<file path="src/rtl/mtp_thread_sched.sv">
// Round-robin fetch scheduler for NUM_THREADS hardware thread contexts (IDLE/READY/WAIT each).
// Define MTP_PERF_CNT_EN to add per-thread saturating accepted-fetch counters on perf_fetch_cnt.
module mtp_thread_sched #(
    parameter int NUM_THREADS = 4,
    parameter int PC_WIDTH    = 32,
    parameter int FETCH_BYTES = 8,
    parameter int TID_WIDTH   = $clog2(NUM_THREADS)
) (
    input  logic                            clk,
    input  logic                            reset,
    input  logic                            tm_start_vld,
    input  logic [TID_WIDTH-1:0]            tm_start_tid,
    input  logic [PC_WIDTH-1:0]             tm_start_pc,
    output logic                            tm_start_ready,
    output logic                            tm_done_vld,
    output logic [TID_WIDTH-1:0]            tm_done_tid,
    output logic                            fetch_req_vld,
    output logic [TID_WIDTH-1:0]            fetch_req_tid,
    output logic [PC_WIDTH-1:0]             fetch_req_pc,
    input  logic                            fetch_req_ready,
    input  logic                            fetch_rsp_vld,
    input  logic [TID_WIDTH-1:0]            fetch_rsp_tid,
    input  logic                            fetch_rsp_halt,
    input  logic                            fetch_rsp_br_vld,
    input  logic [PC_WIDTH-1:0]             fetch_rsp_br_pc,
    input  logic                            wb_stall,
    output logic [NUM_THREADS-1:0]          thread_active,
    output logic                            rsp_err
`ifdef MTP_PERF_CNT_EN
    ,
    output logic [NUM_THREADS*32-1:0]       perf_fetch_cnt
`endif
);

    localparam logic [1:0] ST_IDLE  = 2'd0;
    localparam logic [1:0] ST_READY = 2'd1;
    localparam logic [1:0] ST_WAIT  = 2'd2;

    function automatic logic [TID_WIDTH-1:0] wrap_add(input logic [TID_WIDTH-1:0] a,
                                                      input int unsigned b);
        int unsigned s;
        s = {{(32-TID_WIDTH){1'b0}}, a} + b;
        if (s >= unsigned'(NUM_THREADS)) begin
            s = s - unsigned'(NUM_THREADS);
        end
        return TID_WIDTH'(s);
    endfunction

    logic [1:0]             st_arr [NUM_THREADS];
    logic [PC_WIDTH-1:0]    pc_arr [NUM_THREADS];
    logic [NUM_THREADS-1:0] elig;

    logic                   accept;
    logic                   start_fire;
    logic                   rsp_in_wait;

    logic                   req_vld_q, req_vld_d;
    logic [TID_WIDTH-1:0]   req_tid_q, req_tid_d;
    logic [PC_WIDTH-1:0]    req_pc_q, req_pc_d;
    logic [TID_WIDTH-1:0]   rr_q, rr_d;
    logic                   done_vld_q, done_vld_d;
    logic [TID_WIDTH-1:0]   done_tid_q, done_tid_d;
    logic                   rsp_err_q, rsp_err_d;

    logic                   found;
    logic [TID_WIDTH-1:0]   win;
    logic [TID_WIDTH-1:0]   base;
    logic [TID_WIDTH-1:0]   idx;

    assign accept         = req_vld_q && fetch_req_ready;
    assign tm_start_ready = !reset && (st_arr[tm_start_tid] == ST_IDLE);
    assign start_fire     = tm_start_vld && tm_start_ready;
    assign rsp_in_wait    = (st_arr[fetch_rsp_tid] == ST_WAIT);

    generate
        for (genvar gi = 0; gi < NUM_THREADS; gi++) begin : g_thr
            logic [1:0]          st_q, st_d;
            logic [PC_WIDTH-1:0] pc_q, pc_d;
            logic                start_hit, grant_hit, rsp_hit;

            assign start_hit = start_fire && (tm_start_tid == TID_WIDTH'(gi));
            assign grant_hit = accept && (req_tid_q == TID_WIDTH'(gi));
            assign rsp_hit   = fetch_rsp_vld && (fetch_rsp_tid == TID_WIDTH'(gi));

            always_comb begin
                st_d = st_q;
                pc_d = pc_q;
                case (st_q)
                    ST_IDLE: begin
                        if (start_hit) begin
                            st_d = ST_READY;
                            pc_d = tm_start_pc;
                        end
                    end
                    ST_READY: begin
                        if (grant_hit) begin
                            st_d = ST_WAIT;
                        end
                    end
                    ST_WAIT: begin
                        if (rsp_hit) begin
                            if (fetch_rsp_halt) begin
                                st_d = ST_IDLE;
                            end else begin
                                st_d = ST_READY;
                                pc_d = fetch_rsp_br_vld ? fetch_rsp_br_pc
                                                        : pc_q + PC_WIDTH'(FETCH_BYTES);
                            end
                        end
                    end
                    default: st_d = ST_IDLE;
                endcase
            end

            always_ff @(posedge clk) begin
                if (reset) begin
                    st_q <= ST_IDLE;
                    pc_q <= '0;
                end else begin
                    st_q <= st_d;
                    pc_q <= pc_d;
                end
            end

            assign st_arr[gi]        = st_q;
            assign pc_arr[gi]        = pc_q;
            assign thread_active[gi] = (st_q != ST_IDLE);
            // The thread being granted this cycle must not be picked again for the reload.
            assign elig[gi]          = (st_q == ST_READY) && !grant_hit;

`ifdef MTP_PERF_CNT_EN
            logic [31:0] cnt_q;
            always_ff @(posedge clk) begin
                if (reset) begin
                    cnt_q <= '0;
                end else if (grant_hit && (cnt_q != 32'hFFFF_FFFF)) begin
                    cnt_q <= cnt_q + 32'd1;
                end
            end
            assign perf_fetch_cnt[gi*32 +: 32] = cnt_q;
`endif
        end
    endgenerate

    // On an accept the search already starts after the granted thread, so issue stays fair back-to-back.
    always_comb begin
        found = 1'b0;
        win   = '0;
        idx   = '0;
        base  = accept ? wrap_add(req_tid_q, 1) : rr_q;
        for (int k = 0; k < NUM_THREADS; k++) begin
            idx = wrap_add(base, unsigned'(k));
            if (!found && elig[idx]) begin
                found = 1'b1;
                win   = idx;
            end
        end
    end

    always_comb begin
        req_vld_d = req_vld_q;
        req_tid_d = req_tid_q;
        req_pc_d  = req_pc_q;
        if ((!req_vld_q || accept) && !wb_stall) begin
            req_vld_d = found;
            if (found) begin
                req_tid_d = win;
                req_pc_d  = pc_arr[win];
            end
        end else if (accept) begin
            req_vld_d = 1'b0;
        end
        rr_d       = accept ? wrap_add(req_tid_q, 1) : rr_q;
        done_vld_d = fetch_rsp_vld && rsp_in_wait && fetch_rsp_halt;
        done_tid_d = done_vld_d ? fetch_rsp_tid : done_tid_q;
        rsp_err_d  = rsp_err_q || (fetch_rsp_vld && !rsp_in_wait);
    end

    always_ff @(posedge clk) begin
        if (reset) begin
            req_vld_q  <= 1'b0;
            req_tid_q  <= '0;
            req_pc_q   <= '0;
            rr_q       <= '0;
            done_vld_q <= 1'b0;
            done_tid_q <= '0;
            rsp_err_q  <= 1'b0;
        end else begin
            req_vld_q  <= req_vld_d;
            req_tid_q  <= req_tid_d;
            req_pc_q   <= req_pc_d;
            rr_q       <= rr_d;
            done_vld_q <= done_vld_d;
            done_tid_q <= done_tid_d;
            rsp_err_q  <= rsp_err_d;
        end
    end

    assign fetch_req_vld = req_vld_q;
    assign fetch_req_tid = req_tid_q;
    assign fetch_req_pc  = req_pc_q;
    assign tm_done_vld   = done_vld_q;
    assign tm_done_tid   = done_tid_q;
    assign rsp_err       = rsp_err_q;

endmodule
</file>
<file path="config.mk">
export PLATFORM = asap7
export DESIGN_NAME = mtp_thread_sched
export DESIGN_NICKNAME = d
export VERILOG_FILES = /design/src/rtl/mtp_thread_sched.sv
export SDC_FILE = /design/constraint.sdc
export NUM_CORES = 1
export LEC_CHECK = 0
export BUFFER_PORTS_ARGS = -buffer_cell BUFx2_ASAP7_75t_R
export CAP_MARGIN = 20
export CORE_MARGIN = 1
export CORE_UTILIZATION = 46
export CORNER = TC
export CTS_CLUSTER_DIAMETER = 10
export CTS_CLUSTER_SIZE = 40
export DETAILED_ROUTE_END_ITERATION = 16
export MAX_ROUTING_LAYER = M5
export PLACE_DENSITY = 0.66
export SYNTH_ARGS = -nofsm -noshare
export SYNTH_HDL_FRONTEND = slang
export SYNTH_SLANG_ARGS = --single-unit
</file>
<file path="constraint.sdc">
# times in ps, capacitances in fF
create_clock -name clk -period 1160 [get_ports clk]
set_input_delay 232 -clock clk [delete_from_list [all_inputs] [get_ports clk]]
set_output_delay 232 -clock clk [all_outputs]
set_load 2 [all_outputs]
</file>
# [Yosys cells after proc, flatten, opt, wreduce, memory -nomap -nowiden]
# Index checks and enable logic that the tools add are counted.
[word_totals] elab_cells=212 ff_bits=177 output_inout_bits=44
[classes] n_bitwise=3 muxes=70 add_sub_neg=13 n_reduce_logical=65 magnitude_cmp=12 eq_ne=34
[op_table] cell="$mux W32" n=18
[op_table] cell="$pmux W32 S2" n=4
[op_table] cell="$add A32 B4 Y32 const B" n=4
[op_table] cell="$bmux W32 S2" n=1
[op_table] cell="$mux W2" n=26
[op_table] cell="$ne A2 B2 Y1 const B" n=16
[op_table] cell="$logic_and A1 B1 Y1" n=26
[op_table] cell="$pmux W2 S3" n=4
[op_table] cell="$eq A2 B2 Y1 const B" n=11
[op_table] cell="$ge A3 B3 Y1 const B" n=7
[op_table] cell="$reduce_bool A2 Y1" n=9
[op_table] cell="$logic_not A2 Y1" n=8
[op_table] cell="$reduce_and A4 Y1" n=4
[op_table] cell="$eq A2 B1 Y1 const B" n=7
[op_table] cell="$lt A2 B3 Y1 const B" n=4
[op_table] cell="$reduce_and A3 Y1" n=4
[op_table] cell="$logic_not A1 Y1" n=11
[op_table] cell="$mux W1" n=11
[op_table] cell="$sub A2 B1 Y2 const B" n=5
[op_table] cell="$not A2 Y3" n=3
[op_table] cell="$bmux W1 S2" n=4
[op_table] cell="$bmux W2 S2" n=2
[op_table] cell="$add A2 B1 Y3 const B" n=2
[op_table] cell="$add A2 B2 Y3 const B" n=2
[op_table] cell="other kinds (3)" n=4

# [Depth between registers and ports, before layout]
# Gate-level depths: netlist of the first run.
[logic_depth] depth_word=22 mapped_depth=10 mapped_depth_nobuf=8

# [Least setup slack after synthesis of the first run]
# Ideal clock, no wire load.
[synth_timing] path_type="input to output" startpoint="in tm_start_tid[1]" endpoint="out tm_start_ready" arrival_time_ps=365.0 n_path_buf=1 path_stages=5 required_ps=928.0 slack_ps=563.0 path_cell_list="BUFx2 -> AND2x2 -> AO22x1 -> OR4x1 -> INVx1"
[synth_between] elab_chain_cells=6
[synth_lines] element="from (decl)" line="12" source="input logic [TID_WIDTH-1:0] tm_start_tid,"
[synth_lines] element="$not A2 Y3 (implied by the code)" line="71" source="assign tm_start_ready = !reset && (st_arr[tm_start_tid] == ST_IDLE);"
[synth_lines] element="$bmux W2 S2" line="71"
[synth_lines] element="$mux W2 (implied by the code) (2 in a row)" line="71"
[synth_lines] element="$logic_not A2 Y1" line="71"
[synth_lines] element="$logic_and A1 B1 Y1" line="71"
[synth_lines] element="to (decl)" line="14" source="output logic tm_start_ready,"
# Every way passes these cells. The select of a mux whose other input is x is not followed.

# [Worst setup path in the final report of the first run]
[layout_timing] startpoint="in fetch_req_ready" endpoint="reg req_pc_q[13], in the netlist fetch_req_pc[13]"
[layout_between] elab_chain_cells=20 elab_cells_between_ends=58
[layout_lines] element="from (decl)" line="20" source="input logic fetch_req_ready,"
[layout_lines] element="$logic_and A1 B1 Y1 *" line="70" source="assign accept = req_vld_q && fetch_req_ready;"
[layout_lines] element="parallel branches: the longest is 19 deep, another holds $add A2 B1 Y3"
[layout_lines] element="to (signal assigned)" line="191" source="req_pc_q <= req_pc_d;"
[layout_lines] element="to (decl)" line="59" source="logic [PC_WIDTH-1:0] req_pc_q, req_pc_d;"
# Mark *: on every way between the ends. The select of a mux whose other input is x is not followed.
# A chain may end at the register's enable or synchronous reset.

==> run summary, run 1 <==
• **status** finished, final reports clean
• **Slew @ Worst Pin** 260 ps
• **final weighted congestion of routability-driven global placement** 0.663
• **pin count of the biggest net entering global routing** 79
• **number of cells on the worst reg-to-reg path** 7
• **Iteration-0 DRC Markers** 478
• **worst path required time** 1237 ps
• **post-place instance area** 195 µm²
• **# hold bufs at CTS** 0
• **Setup CP Type** primary input to flip-flop
• **Min-Delay Endpoint** g_thr[0].pc_q[31]
• **final worst path period share** 57.9%
• **DR DRC count** 0
• **CP max stage delay** 154 ps
• **Die Wd** 22.4 µm
• **cell row count** 75
• **number of placed instances with taps included** 1766
• **layout cell share with drive strength beyond 1** 29.4%
• **final-report max-slew violation count** 0
• **input/output buffers** 119
• **synthesized-area fraction occupied by ao, oa, aoi and oai cells** 38.7%
• **Post-Route Utilization** 48.8%
• **cell area after layout** 201 µm²
• **global-route wire length before repair** 8840 µm
• **ordered list of cells on the worst path** BUFx2, INVx1, OR4x1, NAND2x1, AO21x1, AO221x1, NOR3x1, AO221x1
• **drt via density** 9.43
• **start point of the worst min-delay path** g_thr[0].pc_q[31]
• **post-synthesis cell type count** 34
• **crit path launch type** primary input
• **fin cells** 1798
• **clock insertion delay at the later pin of the skew report** 90 ps
• **final-report hold violation count** 0
• **Final Setup Violations** 0
• **H-Tree Level Count** 4
• **I/O pin total** 120
• **floorplan core area** 411 µm²
• **pre-CTS worst setup slack** 426 ps
• **combinational family with the most area after synthesis** compound AO/OA/AOI/OAI gates
• **largest fanout on the critical path** 29
• **post-CTS clock slew at the launch and capture registers of the worst setup and hold paths** 18 ps
• **post-CTS repair timing setup buffer count** 0
• **Layout Nets** 1711
• **cell area after synthesis** 191 µm²
• **warning count from the yosys run** 1
• **final WL** 6170 µm
• **die outline area** 500 µm²
• **share of synthesized area occupied by flip-flops and latches** 27.1%
• **Seq cells post-synth** 177
• **clock tree from TritonCTS** built
• **ratio of total power to cell area** 2520 mW/mm²
• **maximum clock path buffer count** 2
• **routed vias** 16949
• **cells resized by post-CTS repair** 0
• **Vert. Die Dim** 22.4 µm
• **initial core utilization** 46.3%
• **synthesized netlist net count** 1697
• **Post-synth ARST share** 0%
• **Layout Skew** 6.66 ps
• **dominant register cell in the synthesized netlist** DFFHQNx1
• **Clk Tree Root Cell** BUFx4
• **via count of the first global-routing pass** 14264
• **routed wirelength normalized by instance count** 3.43 µm
• **Worst Path Arrival** 748 ps
• **headroom to the max-slew limit** 18.9%
• **worst vdd ir** 0.00118 V
• **capture instance of the worst register-to-register path** fetch_req_pc[13]
• **final global-route overflow total** 0
• **Setup WS post-layout** 489 ps
• **setup repair after global routing missed its margin** false
• **syn avg cell area** 0.118 µm²
• **Filler cells** 2173
• **Fin Setup TNS** 0 ps
• **Final Power** 505 µW
• **adder and majority gate portion of the synthesized area** 0%
• **clock tree sinks** 177
• **WP buf/inv** 2
• **cell type with the highest occurrence count on the critical path** AO221x1
• **cells after synthesis** 1621
• **cell leakage power** 185 nW
• **clock buffer count from CTS** 17
• **number of max-capacitance violations reported** 0
• **synthesis-to-layout area growth** 5.33%
• **xor/xnor cell area share of the yosys netlist** 2.44%
• **Crit Reg-Reg Startpoint** g_thr[0].st_q[0]
• **antenna viol nets, final** 0
• **overall routing resource usage** 18.7%
• **worst min-delay path class** flip-flop to flip-flop
• **Worst path depth** 8
• **minimum clock period** 671 ps
• **register-to-register setup slack** 550 ps
• **CP endpoint kind** flip-flop
• **cell family with the largest share of critical-path delay** simple AND/OR/NAND/NOR gates
• **simple logic cell fraction of the synthesized area** 23.2%
• **router iterations before antenna repair** 5
• **Fin Hold WS** 67.0 ps
• **library cell contributing the largest single delay on the critical path** NOR3x1
• **number of inserted diodes** 0
• **Max Clock Freq** 1490 MHz
• **HPWL after DPL** 4190 µm
• **WHS Path Cells** 2
[cell usage in the layout (no fill, tap or decap), types with 17 or more instances in the layout]
cell      instances
AO21x1          212
DFFHQNx1        177
OA211x2         149
INVx1           131
BUFx2           118
NAND2x1         112
OAI21x1          98
OR3x1            97
AND3x1           89
OA21x2           66
AO221x1          43
AND2x2           36
OR4x1            31
NOR2x1           30
OR2x2            30
AND4x1           30
AOI21x1          29
AOI211x1         27
OR5x1            21
XNOR2x2          21
BUFx3            19
BUFx10           17
[tightest hold or removal path: cells and delay by family (launching register included)]
family          cells  cell delay [ps]
flops               1               53
compound gates      2               28
[report_power, final]
part | total, mW | leakage, nW | internal, mW | switching, mW
combinational | 0.121 | 138 | 0.0544 | 0.0666
sequential | 0.217 | 39.1 | 0.200 | 0.0173
clock | 0.166 | 8.09 | 0.0866 | 0.0798
[cell type report]
type	count	area [µm²]	share of cell area (%)
multi-input combinational	1169	123	61.1
sequential	177	51.6	25.7
timing repair buffer	137	10.3	5.11
inverter	133	5.85	2.91
clock buffer	20	4.45	2.22
tap	150	4.37	2.18
clock inverter	12	1.53	0.763
[synth_stat cells (all sizes together), types with 8 or more instances]
cell      n  area share (%)
OA21     66             3.5
AO21    212             9.7
NOR2     31             1.5
AO32     10            0.61
AO221    43             3.3
DFFHQN  177              27
AND2     36             1.7
AND3     89             4.1
AND4     30             1.6
XOR2      8            0.67
INV     133             3.1
AOI21    29             1.8
XNOR2    21             1.8
OR4      31             1.7
OR2      30             1.4
OR3      97             4.5
AOI221   11             1.2
OAI21    98             6.0
AOI211   27             2.5
BUF     142             5.5
NAND2   112             5.1
OR5      21             1.3
OA211   149             9.1
[registers in the layout, summed over array words and instances, names as in the netlist]
signal         flops
fetch_req_pc      32
fetch_req_tid      2
fetch_req_vld      1
g_thr.pc_q       128
g_thr.st_q         8
rr_q               2
rsp_err            1
tm_done_tid        2
tm_done_vld        1
[kinds of logic (layout without fill, tap and decap cells)]
family,Yosys count,after routing
and+or+nand+nor,483,483
DFF,177,177
xor gates and xnor gates,29,29
buffers and inverters,275,302
AOI/OAI and AO/OA,657,657
[metal layers]
metal  wire length [µm]  global-route usage, %  up-vias
M1                    -                      -     5979
M2                 2230                   34.8     9271
M3                 2970                   29.1     1555
M4                  838                   3.80      144
M5                  131                   2.22        0
M6                    0                      -        0
M7                    0                      -        -
[how the worst max path moves through the flow]
stage               startpoint                to
3_3_place_gp   fetch_req_ready  fetch_req_pc[14]
6_report       fetch_req_ready  fetch_req_pc[13]
4_1_cts        fetch_req_ready  fetch_req_pc[15]
2_1_floorplan  tm_start_tid[1]    tm_start_ready
5_1_grt        fetch_req_ready  fetch_req_pc[15]
3_5_place_dp   fetch_req_ready  fetch_req_pc[13]
Power figures use the tool's default switching activity.
==> run 2, diff against run 1 <==
Settings changed: PLACE_DENSITY 0.66 to 0.68.
Clock period 1160 ps to 550 ps, I/O delays scaled along.
==> run 2 against run 1 <==
Worst hold slack lost 18 ps. Via count grew 0.31%. Critical path depth shrank 1. Wire length shrank 1.2%. Global-route usage shrank 0.33 points. First-iteration DRC count grew 21%. Combinational power grew 110%. Flip-flop and latch count is the same. Sequential share of layout area shrank 0.25 points. Largest cell class unchanged. Utilization grew 0.48 points. Non-clock buffer count grew 13. Setup slack lost 410 ps.
==> run summary, run 2 (synthesis gave the netlist of run 1 again) <==
• **status** finished, final reports clean
• **number of cells on the worst reg-to-reg path** 7, unchanged
• **WHS Path Cells** 3, +1
• **Final Setup Violations** 0, unchanged
• **router iterations before antenna repair** 4, -1
• **headroom to the max-slew limit** 25.4%, +6.5 points
• **global-route wire length before repair** 8710 µm, -1.4%
• **M4 Usage GRT** 4.63%, +0.83 points
• **final weighted congestion of routability-driven global placement** 0.667, +0.62%
• **Post-Route Utilization** 49.3%, +0.48 points
• **post-CTS clock slew at the launch and capture registers of the worst setup and hold paths** 18 ps, about the same
• **Gate power share** 23.9%, about the same
• **most frequent standard cell in the layout excluding fill and tap cells** AO21x1
• **Crit Reg-Reg Startpoint** g_thr[0].pc_q[3]
• **ordered list of cells on the worst path** OR5x1, OR5x1, OR5x1, OR5x1, OA21x2, OA21x2, AOI211x1
• **final worst path period share** 84.9%
• **routed wirelength normalized by instance count** 3.36 µm, -2.0%
• **Min-Delay Endpoint** fetch_req_vld
• **net switching power figure** 345 µW, +110%
• **clock tree sinks** 177, unchanged
• **fin cells** 1811, +0.72%
• **wire length the detailed router placed on M2** 2120 µm, -4.9%
• **Die Wd** 22.4 µm, unchanged
• **register-to-register setup slack** 83 ps, -467 ps
• **maximum clock path buffer count** 2, unchanged
• **Clk pwr share** 33.7%, +0.8 points
• **layout cell share with drive strength beyond 1** 29.9%, +0.55 points
• **cell leakage power** 189 nW, +2.3%
• **setup repair after global routing missed its margin** false
• **post-CTS repair timing setup buffer count** 0, unchanged
• **HPWL after DPL** 4200 µm, +0.11%
• **clock insertion delay at the later pin of the skew report** 91 ps, about the same
• **WL M4** 969 µm, +16%
• **Iteration-0 DRC Markers** 578, +21%
• **worst min-delay path class** primary input to flip-flop
• **Worst Path Arrival** 538 ps, -210 ps
• **Layout Nets** 1724, +0.76%
• **cell family with the largest share of critical-path delay** simple AND/OR/NAND/NOR gates
• **clock buffer count from CTS** 17, unchanged
• **minimum clock period** 467 ps
• **Setup WS post-layout** 83.0 ps, -406 ps
• **M3 wirelength from detailed routing** 2890 µm, -2.7%
• **Slew @ Worst Pin** 239 ps, -20.8 ps
• **WP buf/inv** 0, -2
• **# hold bufs at CTS** 0, unchanged
• **number of placed instances with taps included** 1779, +0.74%
• **DR DRC count** 0, unchanged
• **Max Clock Freq** 2140 MHz
• **overall routing resource usage** 18.4%, -0.33 points
• **crit path launch type** flip-flop
• **final WL** 6090 µm, -1.2%
• **cell row count** 75, unchanged
• **I/O pin total** 120, unchanged
• **number of max-capacitance violations reported** 0, unchanged
• **switching part of the total power** 32.0%, -0.46 points
• **final-report max-slew violation count** 0, unchanged
• **Layout Skew** 6.85 ps, +0.191 ps
• **Vert. Die Dim** 22.4 µm, unchanged
• **worst path required time** 621 ps, -616 ps
• **most used cells in the layout excluding fill and tap cells** AO21x1, DFFHQNx1, OA211x2, INVx1, BUFx2
• **number of inserted diodes** 0, unchanged
• **ratio of total power to cell area** 5340 mW/mm², +110%
• **cell internal power dissipation** 735 µW, +120%
• **final global-route overflow total** 0, unchanged
• **most heavily used metal layer in global routing** M2
• **pin count of the biggest net entering global routing** 105, +33%
• **cells resized by post-CTS repair** 0, unchanged
• **synthesis-to-layout area growth** 6.36%
• **input/output buffers** 119, unchanged
• **library cell contributing the largest single delay on the critical path** OR5x1
• **via count of the first global-routing pass** 14285, +0.15%
• **Reg with most FFs** g_thr.pc_q
• **clock tree from TritonCTS** built
• **final-report hold violation count** 0, unchanged
• **largest fanout on the critical path** 11, -62%
• **cell type with the highest occurrence count on the critical path** OR5x1
• **drt via density** 9.39, -0.41%
• **pre-CTS worst setup slack** 92.2 ps, -334 ps
• **capture instance of the worst register-to-register path** g_thr[0].pc_q[27]
• **Clk Tree Root Cell** BUFx4
• **antenna viol nets, final** 0, unchanged
• **worst vdd ir** 0.00255 V, +120%
• **routed vias** 17002, +0.31%
• **Final Power** 1.08 mW, +110%
• **CP max stage delay** 94 ps, -60 ps
• **Setup CP Type** flip-flop to flip-flop
• **floorplan core area** 411 µm², unchanged
• **M3 usage** 27.9%, -1.2 points
• **die outline area** 500 µm², unchanged
• **Fin Setup TNS** 0 ps, unchanged
• **flip-flop count of the largest register after layout** 128, unchanged
• **start point of the worst min-delay path** wb_stall
• **M2 GRT Util** 33.9%, -0.86 points
• **share of total power in sequential cells** 42.4%, -0.7 points
• **CP endpoint kind** flip-flop
• **initial core utilization** 46.3%, unchanged
• **H-Tree Level Count** 4, unchanged
[run 2: cell types whose count changed in the layout (fill, tap and decap cells not counted)]
cell	previous run	this run
INVx5	3	1
BUFx3	19	23
INVx6	1	3
BUFx10	17	19
INVx3	6	4
BUFx6f	0	9
[run 2: stage by stage]
stage	area, µm²	hold slack [ps]
6_report	203	48.9
5_1_grt	203	43.8
4_1_cts	203	45.3
3_5_place_dp	196	66.8
3_3_place_gp	196	66.2
2_1_floorplan	191	61.9
[run 2: layer usage]
metal / share of wire [%] / vias to the layer above
M7: 0 / -
M4: 16 / 120
M1: - / 6005
M3: 47 / 1615
M6: 0 / 0
M5: 1.9 / 0
M2: 35 / 9262
[run 2: cell type report]
class                   count  area, µm²
multi-input cells        1169        123
clock inverters            10       1.41
repair buffers            150       11.9
well taps                 150       4.37
inverters                 133       5.85
clock buffers              22       4.86
flip-flops and latches    177       51.6
fillers                  2110        209
[run 2: worst max path at each step]
stage                              endpoint  depth (start not counted)        startpoint
after global routing      g_thr[0].pc_q[27]                          7  g_thr[0].pc_q[3]
after CTS                 g_thr[0].pc_q[27]                          7  g_thr[0].pc_q[3]
after floorplan           g_thr[0].pc_q[19]                          9   tm_start_tid[1]
final                     g_thr[0].pc_q[27]                          7  g_thr[0].pc_q[3]
after global placement      fetch_req_pc[9]                          9   fetch_req_ready
after detailed placement    fetch_req_pc[5]                          9   fetch_req_ready
[run 2: tightest hold or removal path, cell delays in order]
cell and delay, ps:
BUFx2 17, AO21x1 17, AOI21x1 9
[run 2: power by group through the flow]
stage          logic (mW)  clock network, mW  registers, mW
2_1_floorplan       0.215                  0          0.460
3_3_place_gp        0.253                  0          0.472
3_5_place_dp        0.255                  0          0.472
4_1_cts             0.255              0.362          0.458
5_1_grt             0.268              0.374          0.459
6_report            0.259              0.364          0.459
==> run 3, diff against run 2 <==
Settings changed: PLACE_DENSITY 0.68 to 0.66.
Clock period 550 ps to 438 ps, I/O delays scaled along.
==> run 3 against run 2 <==
Worst hold slack got worse by 21 ps. Register-to-register slack got worse by 55 ps. Clock-buffer cell count rose by 3. Design area rose by 2.3%. Largest power group unchanged. Highest routed layer unchanged.
==> run summary, run 3 (synthesis gave the netlist of run 1 again) <==
• **status** finished, final reports clean
• **capture instance of the worst register-to-register path** g_thr[1].pc_q[30]
• **Fin Setup TNS** 0 ps, unchanged
• **clock tree sinks** 177, unchanged
• **fin cells** 1864, +2.9%
• **CP max stage delay** 79 ps, -15 ps
• **Die Wd** 22.4 µm, unchanged
• **minimum clock period** 410 ps, -57.2 ps
• **H-Tree Level Count** 4, unchanged
• **via count of the first global-routing pass** 14701, +2.9%
• **initial core utilization** 46.3%, unchanged
• **final weighted congestion of routability-driven global placement** 0.702, +5.2%
• **most frequent standard cell in the layout excluding fill and tap cells** AO21x1
• **worst vdd ir** 0.00282 V, +10%
• **clock buffer count from CTS** 17, unchanged
• **Slew @ Worst Pin** 209 ps, -29.5 ps
• **HPWL after DPL** 4560 µm, +8.6%
• **DR DRC count** 0, unchanged
• **number of inserted diodes** 0, unchanged
• **register-to-register setup slack** 28 ps, -55 ps
• **WHS Path Cells** 3, unchanged
• **global-route wire length before repair** 9040 µm, +3.8%
• **floorplan core area** 411 µm², unchanged
• **Reg with most FFs** g_thr.pc_q
• **# hold bufs at CTS** 0, unchanged
• **final-report max-slew violation count** 0, unchanged
• **I/O pin total** 120, unchanged
• **crit path launch type** flip-flop
• **clock tree from TritonCTS** built
• **final WL** 6270 µm, +2.9%
• **worst min-delay path class** primary input to flip-flop
• **WL M4** 870 µm, -10%
• **Clk Tree Root Cell** BUFx4
• **Filler cells** 2188, +3.7%
• **overall routing resource usage** 19.1%, +0.69 points
• **final global-route overflow total** 0, unchanged
• **CP endpoint kind** flip-flop
• **Worst Path Arrival** 485 ps, -53 ps
• **flip-flop count of the largest register after layout** 128, unchanged
• **Min-Delay Endpoint** fetch_req_vld
• **router iterations before antenna repair** 5, +1
• **M3 wirelength from detailed routing** 2990 µm, +3.5%
• **headroom to the max-slew limit** 34.6%, +9.2 points
• **die outline area** 500 µm², unchanged
• **cell family with the largest share of critical-path delay** simple AND/OR/NAND/NOR gates
• **cell type with the highest occurrence count on the critical path** OR5x1
• **Iteration-0 DRC Markers** 624, +8.0%
• **cell row count** 75, unchanged
• **routed wirelength normalized by instance count** 3.36 µm, about the same
• **ratio of total power to cell area** 6540 mW/mm², +23%
• **Vert. Die Dim** 22.4 µm, unchanged
• **Final Setup Violations** 0, unchanged
• **Layout Skew** 6.90 ps, +0.0519 ps
• **maximum clock path buffer count** 2, unchanged
• **clock insertion delay at the later pin of the skew report** 91 ps, about the same
• **most used cells in the layout excluding fill and tap cells** AO21x1, DFFHQNx1, OA211x2, INVx1, BUFx2
• **WP buf/inv** 0, unchanged
• **Max Clock Freq** 2440 MHz, +14%
• **cells resized by post-CTS repair** 0, unchanged
• **antenna viol nets, final** 0, unchanged
• **start point of the worst min-delay path** wb_stall
• **largest fanout on the critical path** 9, -2
• **setup repair after global routing missed its margin** false
• **Crit Reg-Reg Startpoint** g_thr[1].pc_q[7]
• **Layout Nets** 1777, +3.1%
• **input/output buffers** 119, unchanged
• **wire length the detailed router placed on M2** 2290 µm, +8.3%
• **final worst path period share** 93.6%, +8.6 points
• **number of cells on the worst reg-to-reg path** 7, unchanged
• **post-CTS repair timing setup buffer count** 0, unchanged
• **Setup CP Type** flip-flop to flip-flop
• **library cell contributing the largest single delay on the critical path** OR4x1
• **number of max-capacitance violations reported** 0, unchanged
• **topmost layer with routed signal wires** M5
• **pin count of the biggest net entering global routing** 105, unchanged
• **post-CTS clock slew at the launch and capture registers of the worst setup and hold paths** 18 ps, about the same
• **final-report hold violation count** 0, unchanged
• **routed vias** 17442, +2.6%
• **drt via density** 9.36, -0.33%
• **ordered list of cells on the worst path** OR5x1, OR4x1, OR3x1, OR5x1, OA211x2, OAI22x1, AND2x2
• **worst path required time** 513 ps, -107 ps
• **cell leakage power** 200 nW, +5.6%
• **synthesis-to-layout area growth** 8.85%
• **number of placed instances with taps included** 1832, +3.0%
• **layout cell share with drive strength beyond 1** 32.1%, +2.2 points
[run 3: tightest hold or removal path, delay by kind of cell]
family                 cells  cell delay [ps]
AO/OA/AOI/OAI              2               26
buffers and inverters      1               17
[run 3: final cells by class]
type / count / area (µm²) / area share (%)
inverters: 133 / 5.85 / 2.82
well taps: 150 / 4.37 / 2.11
flip-flops and latches: 177 / 51.6 / 24.9
clock inverters: 7 / 0.875 / 0.422
multi-input cells: 1169 / 123 / 59.1
clock buffers: 25 / 4.97 / 2.40
repair buffers: 203 / 17.1 / 8.24
[run 3: layer usage]
layer  vias to the layer above  track usage (%)
M1                        6111                -
M5                           0             2.25
M2                        9556             35.8
M7                           -                -
M6                           0                -
M4                         127             4.18
M3                        1648             29.1
[run 3: worst max path at each step]
stage                        endpoint  cells after the start              from
floorplan           g_thr[0].pc_q[29]                      8  g_thr[0].pc_q[6]
detailed placement   fetch_req_pc[11]                      7   fetch_req_ready
global placement     fetch_req_pc[14]                      7   fetch_req_ready
global route        g_thr[0].pc_q[27]                      7  g_thr[0].pc_q[7]
CTS                 g_thr[0].pc_q[27]                      7  g_thr[0].pc_q[7]
finish              g_thr[1].pc_q[30]                      7  g_thr[1].pc_q[7]
[run 3: where the power goes]
group / internal [mW] / leakage (nW) / switching (mW)
logic: 0.156 / 152 / 0.188
clock network: 0.242 / 8.19 / 0.203
registers: 0.530 / 39.1 / 0.0385
[run 3: stage by stage]
stage	utilization [%]	setup WS, ps	hold slack, ps	cell area, µm²	total power [mW]
finish	50.4	28.2	27.6	207	1.36
floorplan	-	47.4	61.9	191	0.848
detailed placement	49.0	23.5	66.3	202	0.925
CTS	50.4	29.8	24.8	207	1.35
global placement	49.0	29.3	66.0	202	0.922
global route	50.4	20.3	22.4	207	1.38
